### src/rtl/kv10_mem_pkg.sv
// Shared types and widths for the KV10 memory path.
package kv10_mem_pkg;

  localparam int unsigned PADDR_W = 22;
  localparam int unsigned WORD_W  = 36;

  typedef enum logic [1:0] {
    IDLE   = 2'd0,
    BUSY_A = 2'd1,
    BUSY_B = 2'd2
  } arb_state_t;

  typedef enum logic {
    PORT_A = 1'b0,
    PORT_B = 1'b1
  } arb_port_t;

endpackage

### src/rtl/mem_arb_timeout.sv
// Busy-cycle counter for mem_arb; flags when a mem transaction has run TIMEOUT cycles.
// Exists only in builds with MEM_ARB_TIMEOUT_EN defined.
`ifdef MEM_ARB_TIMEOUT_EN
module mem_arb_timeout #(
  parameter int unsigned TIMEOUT = 1024
) (
  input  logic clk,
  input  logic reset,
  input  logic clear,
  input  logic inc,
  output logic expired
);

  localparam int unsigned CNT_W = (TIMEOUT > 1) ? $clog2(TIMEOUT) : 1;
  localparam logic [CNT_W-1:0] LAST = CNT_W'(TIMEOUT - 1);

  logic [CNT_W-1:0] count_q;
  logic [CNT_W-1:0] count_d;

  // Clear while idle, count busy cycles, saturate at the terminal count.
  always_comb begin
    count_d = count_q;
    if (clear) begin
      count_d = '0;
    end else if (inc && (count_q != LAST)) begin
      count_d = count_q + CNT_W'(1);
    end
  end

  // Counter register.
  always_ff @(posedge clk or posedge reset) begin
    if (reset) begin
      count_q <= '0;
    end else begin
      count_q <= count_d;
    end
  end

  assign expired = (count_q == LAST);

endmodule
`endif

### src/rtl/mem_arb.sv
// Round-robin arbiter sharing the single mem port between port A (PAG) and port B (DMA).
// Optional bus-error timeout on a silent mem is enabled with MEM_ARB_TIMEOUT_EN.
module mem_arb
  import kv10_mem_pkg::*;
#(
  parameter int unsigned ADDR_W  = PADDR_W,
  parameter int unsigned DATA_W  = WORD_W,
  parameter int unsigned TIMEOUT = 1024
) (
  input  logic              clk,
  input  logic              reset,
  input  logic [ADDR_W-1:0] a_addr,
  input  logic              a_read,
  input  logic              a_write,
  input  logic [DATA_W-1:0] a_write_data,
  output logic [DATA_W-1:0] a_read_data,
  output logic              a_read_ack,
  output logic              a_write_ack,
  output logic              a_nxm,
  input  logic [ADDR_W-1:0] b_addr,
  input  logic              b_read,
  input  logic              b_write,
  input  logic [DATA_W-1:0] b_write_data,
  output logic [DATA_W-1:0] b_read_data,
  output logic              b_read_ack,
  output logic              b_write_ack,
  output logic              b_nxm,
  output logic [ADDR_W-1:0] mem_addr,
  output logic              mem_read,
  output logic              mem_write,
  output logic [DATA_W-1:0] mem_write_data,
  input  logic [DATA_W-1:0] mem_read_data,
  input  logic              mem_read_ack,
  input  logic              mem_write_ack
);

  if (TIMEOUT < 2) begin : g_bad_timeout
    $error("mem_arb: TIMEOUT must be at least 2");
  end

  arb_state_t state_q;
  arb_state_t state_d;
  arb_port_t  last_q;
  arb_port_t  last_d;

  logic              a_req;
  logic              b_req;
  logic              sel_b;
  logic              x_read;
  logic              x_write;
  logic [ADDR_W-1:0] x_addr;
  logic [DATA_W-1:0] x_wdata;
  logic              mem_ack;
  logic              expired;
  logic              x_read_ack;
  logic              x_write_ack;
  logic              x_nxm;
  logic [DATA_W-1:0] x_read_data;

  // Request summary and the currently granted port's request lines.
  always_comb begin
    a_req   = a_read | a_write;
    b_req   = b_read | b_write;
    sel_b   = (state_q == BUSY_B);
    mem_ack = mem_read_ack | mem_write_ack;
    x_read  = sel_b ? b_read       : a_read;
    x_write = sel_b ? b_write      : a_write;
    x_addr  = sel_b ? b_addr       : a_addr;
    x_wdata = sel_b ? b_write_data : a_write_data;
  end

`ifdef MEM_ARB_TIMEOUT_EN
  logic busy;
  logic cnt_expired;

  assign busy = (state_q != IDLE);

  mem_arb_timeout #(
    .TIMEOUT (TIMEOUT)
  ) u_timeout (
    .clk     (clk),
    .reset   (reset),
    .clear   (~busy),
    .inc     (busy),
    .expired (cnt_expired)
  );

  assign expired = busy & cnt_expired;
`else
  assign expired = 1'b0;
`endif

  // Grant decision, mem strobes and completion for the granted port.
  always_comb begin
    state_d        = state_q;
    last_d         = last_q;
    mem_addr       = '0;
    mem_write_data = '0;
    mem_read       = 1'b0;
    mem_write      = 1'b0;
    x_read_ack     = 1'b0;
    x_write_ack    = 1'b0;
    x_nxm          = 1'b0;
    x_read_data    = '0;
    unique case (state_q)
      IDLE: begin
        if (a_req && (!b_req || (last_q == PORT_B))) begin
          state_d = BUSY_A;
        end else if (b_req) begin
          state_d = BUSY_B;
        end
      end
      BUSY_A, BUSY_B: begin
        mem_addr       = x_addr;
        mem_write_data = x_wdata;
        if (mem_ack) begin
          mem_read    = x_read;
          mem_write   = x_write & ~x_read;
          x_read_ack  = mem_read_ack;
          x_write_ack = mem_write_ack;
          x_read_data = mem_read_ack ? mem_read_data : '0;
          state_d     = IDLE;
          last_d      = sel_b ? PORT_B : PORT_A;
        end else if (expired) begin
          // Silent mem: drop strobes and complete with a bus error.
          x_nxm       = 1'b1;
          x_read_ack  = x_read;
          x_write_ack = ~x_read;
          state_d     = IDLE;
          last_d      = sel_b ? PORT_B : PORT_A;
        end else begin
          mem_read  = x_read;
          mem_write = x_write & ~x_read;
        end
      end
      default: state_d = IDLE;
    endcase
  end

  // Arbiter state and round-robin pointer.
  always_ff @(posedge clk or posedge reset) begin
    if (reset) begin
      state_q <= IDLE;
      last_q  <= PORT_B;
    end else begin
      state_q <= state_d;
      last_q  <= last_d;
    end
  end

  assign a_read_ack  = x_read_ack  & ~sel_b;
  assign a_write_ack = x_write_ack & ~sel_b;
  assign a_nxm       = x_nxm       & ~sel_b;
  assign a_read_data = sel_b ? '0 : x_read_data;
  assign b_read_ack  = x_read_ack  & sel_b;
  assign b_write_ack = x_write_ack & sel_b;
  assign b_nxm       = x_nxm       & sel_b;
  assign b_read_data = sel_b ? x_read_data : '0;

endmodule

### config.mk
export PLATFORM = ihp-sg13g2
export DESIGN_NAME = mem_arb
export DESIGN_NICKNAME = d
export VERILOG_FILES = /design/src/rtl/kv10_mem_pkg.sv /design/src/rtl/mem_arb_timeout.sv /design/src/rtl/mem_arb.sv
export SDC_FILE = /design/constraint.sdc
export NUM_CORES = 1
export LEC_CHECK = 0
export ABC_CLOCK_PERIOD_IN_PS = 2750
export BUFFER_PORTS_ARGS = -buffer_cell sg13g2_buf_4
export CAP_MARGIN = 0
export CORE_MARGIN = 22
export CORE_UTILIZATION = 30
export DETAILED_ROUTE_END_ITERATION = 16
export GPL_TIMING_DRIVEN = 0
export HOLD_SLACK_MARGIN = 0.06
export PLACE_DENSITY_LB_ADDON = 0.12
export SLEW_MARGIN = 20
export SYNTH_ARGS = -nofsm -noshare
export SYNTH_HDL_FRONTEND = slang
export SYNTH_SLANG_ARGS = --single-unit
### constraint.sdc
create_clock -name clk -period 2.75 [get_ports clk]
set_input_delay 0.55 -clock clk [delete_from_list [all_inputs] [get_ports clk]]
set_output_delay 0.55 -clock clk [all_outputs]
set_load 0.1 [all_outputs]
[After elaboration in Yosys (flattened, before gate mapping)]
Cells that the tools add are included.
Storage, ports and cells
  register bits after elaboration: 3
  bits in latches: 0
  bits in writable memories: 0
  ROM bits: 0
  input bits: 160
  output and inout port bits: 138
  memories kept: 0
Operators by class
  $add $sub $neg: 0
  $mul: 0
  divide/modulo/power cells: 0
  order comparisons: 0
  equality and inequality tests: 4
  shift operators: 0
  muxes and demuxes: 23
  bitwise operators: 10
  reduce and logical (&&, ||, !) cells: 7
Operator list (number)
  36-bit two-way mux: 7
  22-bit two-way mux: 2
  1-bit two-way mux: 10
  2-bit two-way mux: 3
  1-bit bitwise AND: 5
  2-bit one-hot mux with 2 select lines: 1
  2-bit AND reduction: 2
  3-bit inequality test (second input constant): 1
  1-bit OR: 3
  2-bit by 1-bit equality test with 1-bit output (second input constant): 1
  2-bit equality test (second input constant): 1
  2-bit logical NOT: 1
  2-bit inequality test (second input constant): 1
  1-bit NOT: 2
  2-bit OR reduction: 1
  1-bit logical AND: 1
  1-bit logical NOT: 1
  1-bit logical OR: 1

[Longest topological paths before layout]
Gate-level depths: netlist (run 1).
  depth after elaboration: 6
  depth in mapped cells: 6

[Worst setup path after synthesis (run 1)]
No wires, ideal clock.
  path type: input to output
  start: in mem_read_ack
  end: out a_read_data[26]
  arrival: 1.207 ns
  required time: 2.200 ns
  path slack: 0.993 ns
  stages: 4
  path buffers: 2
  cells stage by stage: and2_1 buf_8 buf_8 and2_1
On the way
  longest elaborated chain between the ends: 4
  elaborated cells between the ends (all ways): 5
  those cells by class: 4 x mux; 1 x bitwise
RTL lines
  start, declared: RTL line mem_arb.sv:33  | input logic mem_read_ack,
  36-bit two-way mux or 1-bit OR (tied branches): RTL line mem_arb.sv:121, mem_arb.sv:65
  36-bit two-way mux (*): RTL line mem_arb.sv:116  | if (mem_ack) begin
  36-bit two-way mux (*): RTL line mem_arb.sv:105  | unique case (state_q)
  36-bit two-way mux (*): RTL line mem_arb.sv:154  | assign a_read_data = sel_b ? '0 : x_read_data;
  end, declared: RTL line mem_arb.sv:16  | output logic [DATA_W-1:0] a_read_data,
Mark *: on every way between the ends. The rest lies on a longest branch, timed or not.

[Worst setup path in the final report (run 1)]
  start: reg state_q[0]
  end: out a_read_data[28]
On the way
  longest elaborated chain between the ends: 4
  elaborated cells between the ends (all ways): 5
  those cells by class: 2 x eq/ne; 2 x mux; 1 x reduce/logical
RTL lines
  start, declared: RTL line mem_arb.sv:41  | arb_state_t state_q;
  start signal, assigned: RTL line mem_arb.sv:146  | state_q <= state_d;
  2-bit equality test or 2-bit by 1-bit equality test with 1-bit output (tied branches): RTL line mem_arb.sv:64, mem_arb.sv:105
  2-bit OR reduction: RTL line mem_arb.sv:105
  36-bit two-way mux: RTL line mem_arb.sv:105
  36-bit two-way mux (*): RTL line mem_arb.sv:154
Marks and branches as above.

==> flow_metrics.py, run 1 <==
metrics = {
    "status": {
        "run_status": "finished, final reports clean",
    },
    "worst_hold_path": {
        "worst_hold_startpoint": "last_q$_DFFE_PP1P_",
        "hold_path.class": "register to register",
        "hold_path_cells": 2,
        "worst_hold_path.endpoint": "last_q$_DFFE_PP1P_",
    },
    "route": {
        "route.final.wire_length_mm": 18.9,
        "drc_errors": 0,
        "antenna_left": 0,
        "drt_iter0_drc": 237,
        "detail_route.wl_per_cell_um": 33.4,
        "total_vias_in_the_final_route": 2943,
        "vias_per_cell": 5.20,
        "dr.pass1.iters": 4,
    },
    "finish": {
        "highest_count_cells_in_the_layout_ignoring_fill_and_taps": "sg13g2_buf_4, sg13g2_and2_1, sg13g2_inv_1",
        "final_common_cell": "sg13g2_buf_4",
        "insertedDiodeCount": 0,
        "final_util_pct": 89.3,
        "nets": 727,
        "postLayoutCellArea_mm2": 0.00682,
        "syn_to_final_growth_pct": 194,
        "drive_above_1_share_pct": 54.9,
    },
    "critical_path": {
        "worst_r2r_startpoint": "state_q[1]$_DFFE_PP0P_",
        "reg2reg_to": "state_q[1]$_DFFE_PP0P_",
        "endpoint_kind": "primary output",
        "cp_num_buf_inv": 7,
        "critical_path_class": "register to primary output",
        "reg2reg_slack_ps": 1550,
        "path_delay_family": "buffers and inverters",
        "critPathRequiredTime_ps": 2200,
        "cpMostUsedCell": "sg13g2_buf_1",
        "timing.critical_path.from_type": "register",
        "reg2regPathDepth": 7,
        "slowest_stage_delay_on_critical_path_ps": 230,
        "path_cells": "nor2b_2 > buf_4 > buf_1 > and2_1 > buf_8 > buf_1 > buf_8 > buf_1 > and2_1 > buf_4",
        "critical_path_peak_fanout": 8,
        "critPathSlowestCell": "sg13g2_dfrbpq_1",
        "worstPathArrival_ps": 1780,
    },
    "synth": {
        "syn-cell-area_mm2": 0.00232,
        "netlist.top_cell.by_area": "sg13g2_and2_1",
        "yosys_warnings": 1,
        "ys_top_cells_by_area": "sg13g2_and2_1, sg13g2_a22oi_1, sg13g2_inv_1",
        "synth_cells": 244,
        "synth_top_area_share_pct": 29.7,
        "yosys.cell_types.count": 15,
        "share_of_the_yosys_chip_area_belonging_to_registers_pct": 6.34,
        "number_of_storage_elements_in_the_synthesis_netlist": 3,
        "postSynthAreaPerCell_um2": 9.51,
    },
    "grt": {
        "grt_antenna_before_repair": 0,
        "groute.usage.overall_pct": 14.3,
        "vias_in_the_first_global_route": 2788,
        "grt_remaining_overflow": 0,
        "grt_pass1_wl_mm": 25.9,
        "grt_max_degree": 9,
    },
    "sta": {
        "fin_skew_ps": 1.52,
        "fin_crit_sh_pct": 84.6,
        "finalHoldViolations": 0,
        "drv_fanout": 0,
        "timing.final.crit_period_ps": 2330,
        "timing.slew.headroom_pct": 91.4,
        "worstMarginPinSlew_ps": 217,
        "fmax_mhz": 430,
        "setup_viol": 0,
        "slew_violations": 0,
        "worst_hold_slack_across_all_endpoints_ps": 334,
        "tns_ps": 0,
        "rsz0062_at_grt": "no",
    },
    "placed_design": {
        "gp_congestion": 0.683,
        "dpl_cell_area_mm2": 0.00677,
        "detailed_place_hpwl_mm": 17.7,
        "buffer_ports.inserted": 295,
    },
    "clock_network": {
        "cts_tree": "done",
        "ctsHtreeMaxLevel": 1,
        "clk_transition_reported_paths_ps": 30,
        "cts_resizes": 0,
        "library_cell_used_as_clock_root_buffer": "sg13g2_buf_4",
        "cts-buffers-inserted": 3,
        "clock_sink_count": 3,
        "clk-insertion-delay-late_ps": 150,
        "cts_max_path_buffers": 2,
        "post-cts-setup-buffers": 0,
        "hold_buffers": 0,
    },
    "floorplanning": {
        "coreArea_mm2": 0.00764,
        "fp.dieH_um": 132,
        "core.rowCount": 23,
        "ios": 298,
        "initial_core_util_pct": 30.4,
        "tapCellCount": 0,
        "fp.dieW_um": 132,
        "fp.dieArea_mm2": 0.0174,
    },
    "power_and_ir_drop": {
        "power_mw": 3.16,
        "static_leak_nw": 155,
        "power.ir.vdd_worst_v": 0.00814,
        "power_density_mw_per_mm2": 463,
    },
    "job": {
        "cap_viol_max_count": 0,
    },
}
==> layer usage <==
metal   track usage [%]  routed length [um]  share of wire, %  up-vias
Metal5                0                   0                 0        -
Metal4            0.700                1050               5.6        0
Metal3             22.4                8580                45      147
Metal2             36.1                9260                49     1367
Metal1                -                   -                 -     1429
==> cell type report <==
class	count	area, um^2
timing repair buffer	317	4440
inverter	62	337
buffer	24	321
tie	2	14.5
clock buffer	3	43.5
multi-input combinational	154	1510
clock inverter	1	5.44
sequential	3	147
fill	255	818
==> report_power, final <==
group	switching (mW)	internal (mW)
Combinational	2.17	0.831
Sequential	0.0144	0.0867
Clock	0.0151	0.0406
Total	2.20	0.958
==> cell families after synthesis <==
family | count (synthesis) | share of synthesized area, %
simple gates | 88 | 34.5
buf+inv | 86 | 28.4
compound gates | 66 | 30.4
flops | 3 | 6.34
other cells | 1 | 0.313
==> state kept, by name, indices dropped and copies added, names as in the netlist <==
register,count
state_q,2
last_q,1
==> through the flow <==
stage          instances  worst slack, ps
2_1_floorplan        245              993
3_3_place_gp         540             1040
3_5_place_dp         562              602
4_1_cts              566              435
5_1_grt              566              327
6_report             566              423
==> synth_stat cells <==
| cell | count |
|---|---|
| sg13g2_and2_1 | 76 |
| sg13g2_inv_1 | 62 |
| sg13g2_nand2_1 | 3 |
| sg13g2_buf_4 | 2 |
| sg13g2_o21ai_1 | 6 |
| sg13g2_buf_8 | 8 |
| sg13g2_nand2b_1 | 1 |
| sg13g2_buf_1 | 13 |
| sg13g2_a22oi_1 | 60 |
| sg13g2_nand3b_1 | 2 |
| sg13g2_nor2b_2 | 2 |
| sg13g2_tielo | 1 |
| sg13g2_dfrbpq_1 | 3 |
| sg13g2_buf_2 | 1 |
| sg13g2_nor2_1 | 4 |
==> tightest hold or removal path: stages, from the launching register on <==
cell and delay [ps]:
sg13g2_dfrbpq_1 200, sg13g2_inv_1 40, sg13g2_a22oi_1 50
==> worst max path at each step <==
stage,startpoint,to,cells after the start
floorplan,mem_read_ack,a_read_data[26],4
global placement,mem_read_ack,a_read_data[30],6
detailed placement,mem_read_ack,b_read_data[32],8
CTS,state_q[0]$_DFFE_PP0P_,a_read_data[28],10
global route,state_q[0]$_DFFE_PP0P_,a_read_data[28],10
finish,state_q[0]$_DFFE_PP0P_,a_read_data[28],10
(Power assumes the default switching activity.)
==> run 2, diff against run 1 <==
ABC_CLOCK_PERIOD_IN_PS = 2200   (was 2750)
CORE_UTILIZATION = 28   (was 30)
clock period = 2.2 ns   (was 2.75 ns; I/O delays follow)
==> run 2 against run 1 <==
Net effect:
- sequential share of layout area hardly changed
- total power is 25% higher
- global-route usage is 0.96 points lower
- clock power is 27% higher
- non-clock buffer count stayed put
- worst setup slack worse by 320 ps
- first-iteration DRC count is 7.2% higher
- highest routed layer is now Metal5
==> flow_metrics.py, run 2 (synthesis gave the netlist of run 1 again) <==
metrics = {
    "sta": {
        "fin_skew_ps": 0.537,
        "setup_viol": 0,
        "rsz0062_at_grt": "no",
        "drv_fanout": 0,
        "timing.slew.headroom_pct": 92.8,
        "worst_hold_slack_across_all_endpoints_ps": 361,
        "slew_violations": 0,
        "fin_crit_sh_pct": 95.2,
        "finalHoldViolations": 0,
        "timing.final.crit_period_ps": 2090,
        "final.setup.worst_slack_ps": 105,
        "fmax_mhz": 477,
        "tns_ps": 0,
        "worstMarginPinSlew_ps": 181,
    },
    "critical_path": {
        "critPathRequiredTime_ps": 1760,
        "endpoint_kind": "primary output",
        "worst_r2r_startpoint": "state_q[1]$_DFFE_PP0P_",
        "critical_path_peak_fanout": 8,
        "critPathSlowestCell": "sg13g2_dfrbpq_1",
        "critical_path_class": "register to primary output",
        "reg2reg_to": "state_q[1]$_DFFE_PP0P_",
        "reg2regPathDepth": 7,
        "path_cells": "nor2b_2 > buf_4 > buf_1 > and2_1 > buf_8 > buf_2 > buf_8 > buf_1 > and2_1 > buf_4",
        "worstPathArrival_ps": 1650,
        "reg2reg_slack_ps": 1010,
        "path_delay_family": "buffers and inverters",
        "cp_num_buf_inv": 7,
        "slowest_stage_delay_on_critical_path_ps": 220,
        "timing.critical_path.from_type": "register",
    },
    "clock_network": {
        "clk_transition_reported_paths_ps": 30,
        "clock_sink_count": 3,
        "post-cts-setup-buffers": 0,
        "ctsHtreeMaxLevel": 1,
        "cts_tree": "done",
        "clk-insertion-delay-late_ps": 150,
        "hold_buffers": 0,
        "cts_resizes": 1,
        "library_cell_used_as_clock_root_buffer": "sg13g2_buf_4",
        "cts_max_path_buffers": 2,
        "cts-buffers-inserted": 3,
    },
    "worst_hold_path": {
        "hold_path.class": "register to register",
        "worst_hold_startpoint": "last_q$_DFFE_PP1P_",
        "hold_path_cells": 2,
        "worst_hold_path.endpoint": "last_q$_DFFE_PP1P_",
    },
    "route": {
        "antenna_left": 0,
        "detail_route.wirelength.metal2_mm": 9.45,
        "total_vias_in_the_final_route": 2842,
        "vias_per_cell": 5.02,
        "dr.pass1.iters": 4,
        "drc_errors": 0,
        "highest_metal_layer_with_signal_wires": "Metal5",
        "metal4RoutedLength_um": 536,
        "route.final.wire_length_mm": 18.7,
        "drt_iter0_drc": 254,
        "metal3WireLength_mm": 8.64,
        "detail_route.wl_per_cell_um": 33.0,
    },
    "grt": {
        "grt_pass1_wl_mm": 25.0,
        "grt_remaining_overflow": 0,
        "grt_antenna_before_repair": 0,
        "grt_max_degree": 9,
        "vias_in_the_first_global_route": 2719,
        "groute.usage.overall_pct": 13.4,
    },
    "finish": {
        "syn_to_final_growth_pct": 194,
        "final_util_pct": 86.5,
        "final_common_cell": "sg13g2_buf_4",
        "insertedDiodeCount": 0,
        "largest_reg_flops": 2,
        "drive_above_1_share_pct": 55.5,
        "nets": 727,
        "regMostFlops": "state_q",
        "biggestRegsByFlops": "state_q (2), last_q (1)",
        "fillers": 292,
        "highest_count_cells_in_the_layout_ignoring_fill_and_taps": "sg13g2_buf_4, sg13g2_and2_1, sg13g2_inv_1",
    },
    "floorplanning": {
        "tapCellCount": 0,
        "core.rowCount": 23,
        "ios": 298,
        "initial_core_util_pct": 29.4,
        "coreArea_mm2": 0.00789,
        "fp.dieArea_mm2": 0.0182,
        "fp.dieH_um": 135,
        "fp.dieW_um": 135,
    },
    "placed_design": {
        "detailed_place_hpwl_mm": 17.5,
        "gp_congestion": 0.649,
        "placement.setup.worst_slack_ps": 178,
        "buffer_ports.inserted": 295,
    },
    "power_and_ir_drop": {
        "power_density_mw_per_mm2": 577,
        "power.ir.vdd_worst_v": 0.00859,
        "static_leak_nw": 168,
        "power_mw": 3.94,
    },
    "job": {
        "cap_viol_max_count": 0,
    },
    "status": {
        "run_status": "finished, final reports clean",
    },
}
-- run 2: layout make-up --
class / count / area [um^2] / share of cell area (%)
buffer: 24 / 321 / 4.71
clock buffer: 3 / 43.5 / 0.638
clock inverter: 1 / 5.44 / 0.0798
inverter: 62 / 337 / 4.95
multi-input combinational: 154 / 1510 / 22.1
sequential: 3 / 147 / 2.15
tie: 2 / 14.5 / 0.213
timing repair buffer: 317 / 4450 / 65.2
-- run 2: metal layers --
metal | track usage (%) | vias up
Metal4 | 0 | 6
Metal2 | 34.1 | 1300
Metal5 | 0 | -
Metal1 | - | 1423
Metal3 | 21.1 | 113
-- run 2: power by group --
part	switching [mW]	internal, mW	total, mW
clock	0.0197	0.0508	0.0706
combinational	2.70	1.04	3.74
sequential	0.0188	0.108	0.127
-- run 2: worst max path at each step --
stage,startpoint,to,slack [ps],depth (start not counted)
after detailed placement,state_q[0]$_DFFE_PP0P_,a_read_data[12],180,10
after global routing,state_q[1]$_DFFE_PP0P_,b_read_data[27],8,10
after global placement,mem_read_ack,b_read_data[21],700,6
final,state_q[1]$_DFFE_PP0P_,b_read_data[31],110,10
after CTS,state_q[1]$_DFFE_PP0P_,b_read_data[31],20,10
after floorplan,mem_read_ack,a_read_data[26],660,4
-- run 2: through the flow --
step	cell area [um^2]	cells
finish	6820	566
global route	6820	566
CTS	6820	566
detailed placement	6770	562
global placement	6610	540
floorplan	2330	245
-- run 2: worst min-delay path, delay by kind of cell (launching register included) --
family                 cells  cell delay, ps
AO/OA/AOI/OAI              1              60
buffers and inverters      1              50
flip-flops                 1             200
==> run 3, diff against run 2 <==
ABC_CLOCK_PERIOD_IN_PS = 2000   (was 2200)
clock period = 2 ns   (was 2.2 ns; I/O delays follow)
==> run 3 against run 2 <==
Net effect:
- critical endpoint is now b_read_data[32]
- design area up 1.5%
- cell count unchanged
- largest power group unchanged
- flip-flop and latch count unchanged
- non-clock buffer count unchanged
==> flow_metrics.py, run 3 (synthesis gave the netlist of run 1 again) <==
metrics = {
    "status": {
        "run_status": "finished, final reports clean",
    },
    "clock_network": {
        "cts_max_path_buffers": 2,
        "clock_sink_count": 3,
        "hold_buffers": 0,
        "clk-insertion-delay-late_ps": 150,
        "cts-buffers-inserted": 3,
        "clk_transition_reported_paths_ps": 30,
        "cts_tree": "done",
        "ctsHtreeMaxLevel": 1,
        "library_cell_used_as_clock_root_buffer": "sg13g2_buf_4",
    },
    "critical_path": {
        "reg2reg_slack_ps": 870,
        "endpoint_kind": "primary output",
        "worstPathArrival_ps": 1530,
        "critPathRequiredTime_ps": 1600,
        "critical_path_class": "register to primary output",
        "timing.critical_path.from_type": "register",
        "critical_path_peak_fanout": 8,
    },
    "power_and_ir_drop": {
        "power.ir.vdd_worst_v": 0.0100,
        "power_density_mw_per_mm2": 630,
        "static_leak_nw": 169,
    },
    "route": {
        "route.final.wire_length_mm": 18.8,
        "highest_metal_layer_with_signal_wires": "Metal4",
        "detail_route.wirelength.metal2_mm": 9.41,
        "vias_per_cell": 5.04,
        "metal4RoutedLength_um": 792,
        "total_vias_in_the_final_route": 2854,
        "drc_errors": 0,
        "antenna_left": 0,
        "detail_route.wl_per_cell_um": 33.2,
        "drt_iter0_drc": 257,
        "dr.pass1.iters": 4,
        "metal3WireLength_mm": 8.62,
    },
    "finish": {
        "fillers": 269,
        "multiInputGateArea_mm2": 0.00151,
        "highest_count_cells_in_the_layout_ignoring_fill_and_taps": "sg13g2_buf_4, sg13g2_and2_1, sg13g2_inv_1",
        "drive_above_1_share_pct": 56.9,
        "nets": 727,
        "insertedDiodeCount": 0,
        "syn_to_final_growth_pct": 199,
        "final_util_pct": 87.9,
        "final_common_cell": "sg13g2_buf_4",
        "largest_reg_flops": 2,
        "register_area_um2": 149,
        "biggestRegsByFlops": "state_q (2), last_q (1)",
        "regMostFlops": "state_q",
        "stdcell_count": 566,
    },
    "placed_design": {
        "detailed_place_hpwl_mm": 17.5,
        "buffer_ports.inserted": 295,
        "dp_cells": 562,
        "gp_congestion": 0.649,
    },
    "sta": {
        "drv_fanout": 0,
        "timing.final.crit_period_ps": 1930,
        "finalHoldViolations": 0,
        "timing.slew.headroom_pct": 93.1,
        "fmax_mhz": 519,
        "setup_viol": 0,
        "slew_violations": 0,
        "fin_skew_ps": 0.382,
        "tns_ps": 0,
        "fin_crit_sh_pct": 96.3,
        "worstMarginPinSlew_ps": 173,
    },
    "job": {
        "cap_viol_max_count": 0,
    },
    "floorplanning": {
        "core.rowCount": 23,
        "fp.dieH_um": 135,
        "initial_core_util_pct": 29.4,
        "fp.dieArea_mm2": 0.0182,
        "coreArea_mm2": 0.00789,
        "fp.dieW_um": 135,
        "tapCellCount": 0,
        "ios": 298,
    },
    "grt": {
        "vias_in_the_first_global_route": 2727,
        "grt_max_degree": 9,
        "grt_pass1_wl_mm": 25.1,
        "grt_remaining_overflow": 0,
        "grt_antenna_before_repair": 0,
        "groute.usage.overall_pct": 13.4,
    },
    "worst_hold_path": {
        "hold_path.class": "register to register",
    },
}
## run 3: routing by layer
layer / up-vias / global-route usage (%)
Metal5: - / 0
Metal4: 0 / 0
Metal3: 118 / 21.1
Metal2: 1314 / 34.2
Metal1: 1422 / -
## run 3: worst paths after layout
check                                         end  cells after the start                   start
hold reg to reg                last_q$_DFFE_PP1P_                      2  state_q[0]$_DFFE_PP0P_
min in group asynchronous  state_q[0]$_DFFE_PP0P_                      2                   reset
max in group asynchronous  state_q[1]$_DFFE_PP0P_                      2                   reset
setup reg to reg           state_q[1]$_DFFE_PP0P_                      7  state_q[1]$_DFFE_PP0P_
setup / recovery                  b_read_data[32]                     10  state_q[1]$_DFFE_PP0P_
hold / removal                 last_q$_DFFE_PP1P_                      2  state_q[0]$_DFFE_PP0P_
## run 3: area by class of cell
cell class / count / area share, %
plain buffers: 24 / 4.63
clock buffers: 3 / 0.628
clock inverters: 1 / 0.0786
inverters: 62 / 4.87
multi-input cells: 154 / 21.8
flip-flops and latches: 3 / 2.15
tie cells: 2 / 0.209
repair buffers: 317 / 65.7
## run 3: what timing repair did
| item | 4_1_cts | 5_1_grt |
|---|---|---|
| setup buffers | 0 | 0 |
| gates resized for setup | 10 | 11 |
| endpoints found under the hold margin | 0 | 0 |
| endpoints found under the setup margin | 48 | 45 |
## run 3: report_power, final
part	switching (mW)	internal, mW
Clock	0.0216	0.0559
Sequential	0.0204	0.121
Combinational	2.97	1.17
## run 3: worst max-delay path, cell delays in order, from the launching register on
cell	delay [ps]
sg13g2_dfrbpq_1	220
sg13g2_nor2b_2	130
sg13g2_buf_4	90
sg13g2_buf_2	110
sg13g2_and2_1	120
sg13g2_buf_8	80
sg13g2_buf_2	130
sg13g2_buf_8	100
sg13g2_buf_2	110
sg13g2_and2_1	110
sg13g2_buf_4	160
## run 3: per-stage QoR
stage	total power [mW]	hold slack (ps)	area, um^2	setup WS [ps]
after floorplan	2.98	286	2330	504
after global placement	4.11	318	6610	579
after detailed placement	4.24	321	6770	18.2
after CTS	4.34	350	6850	13.2
after global routing	4.50	375	6930	-8.47
final	4.36	354	6930	74.7
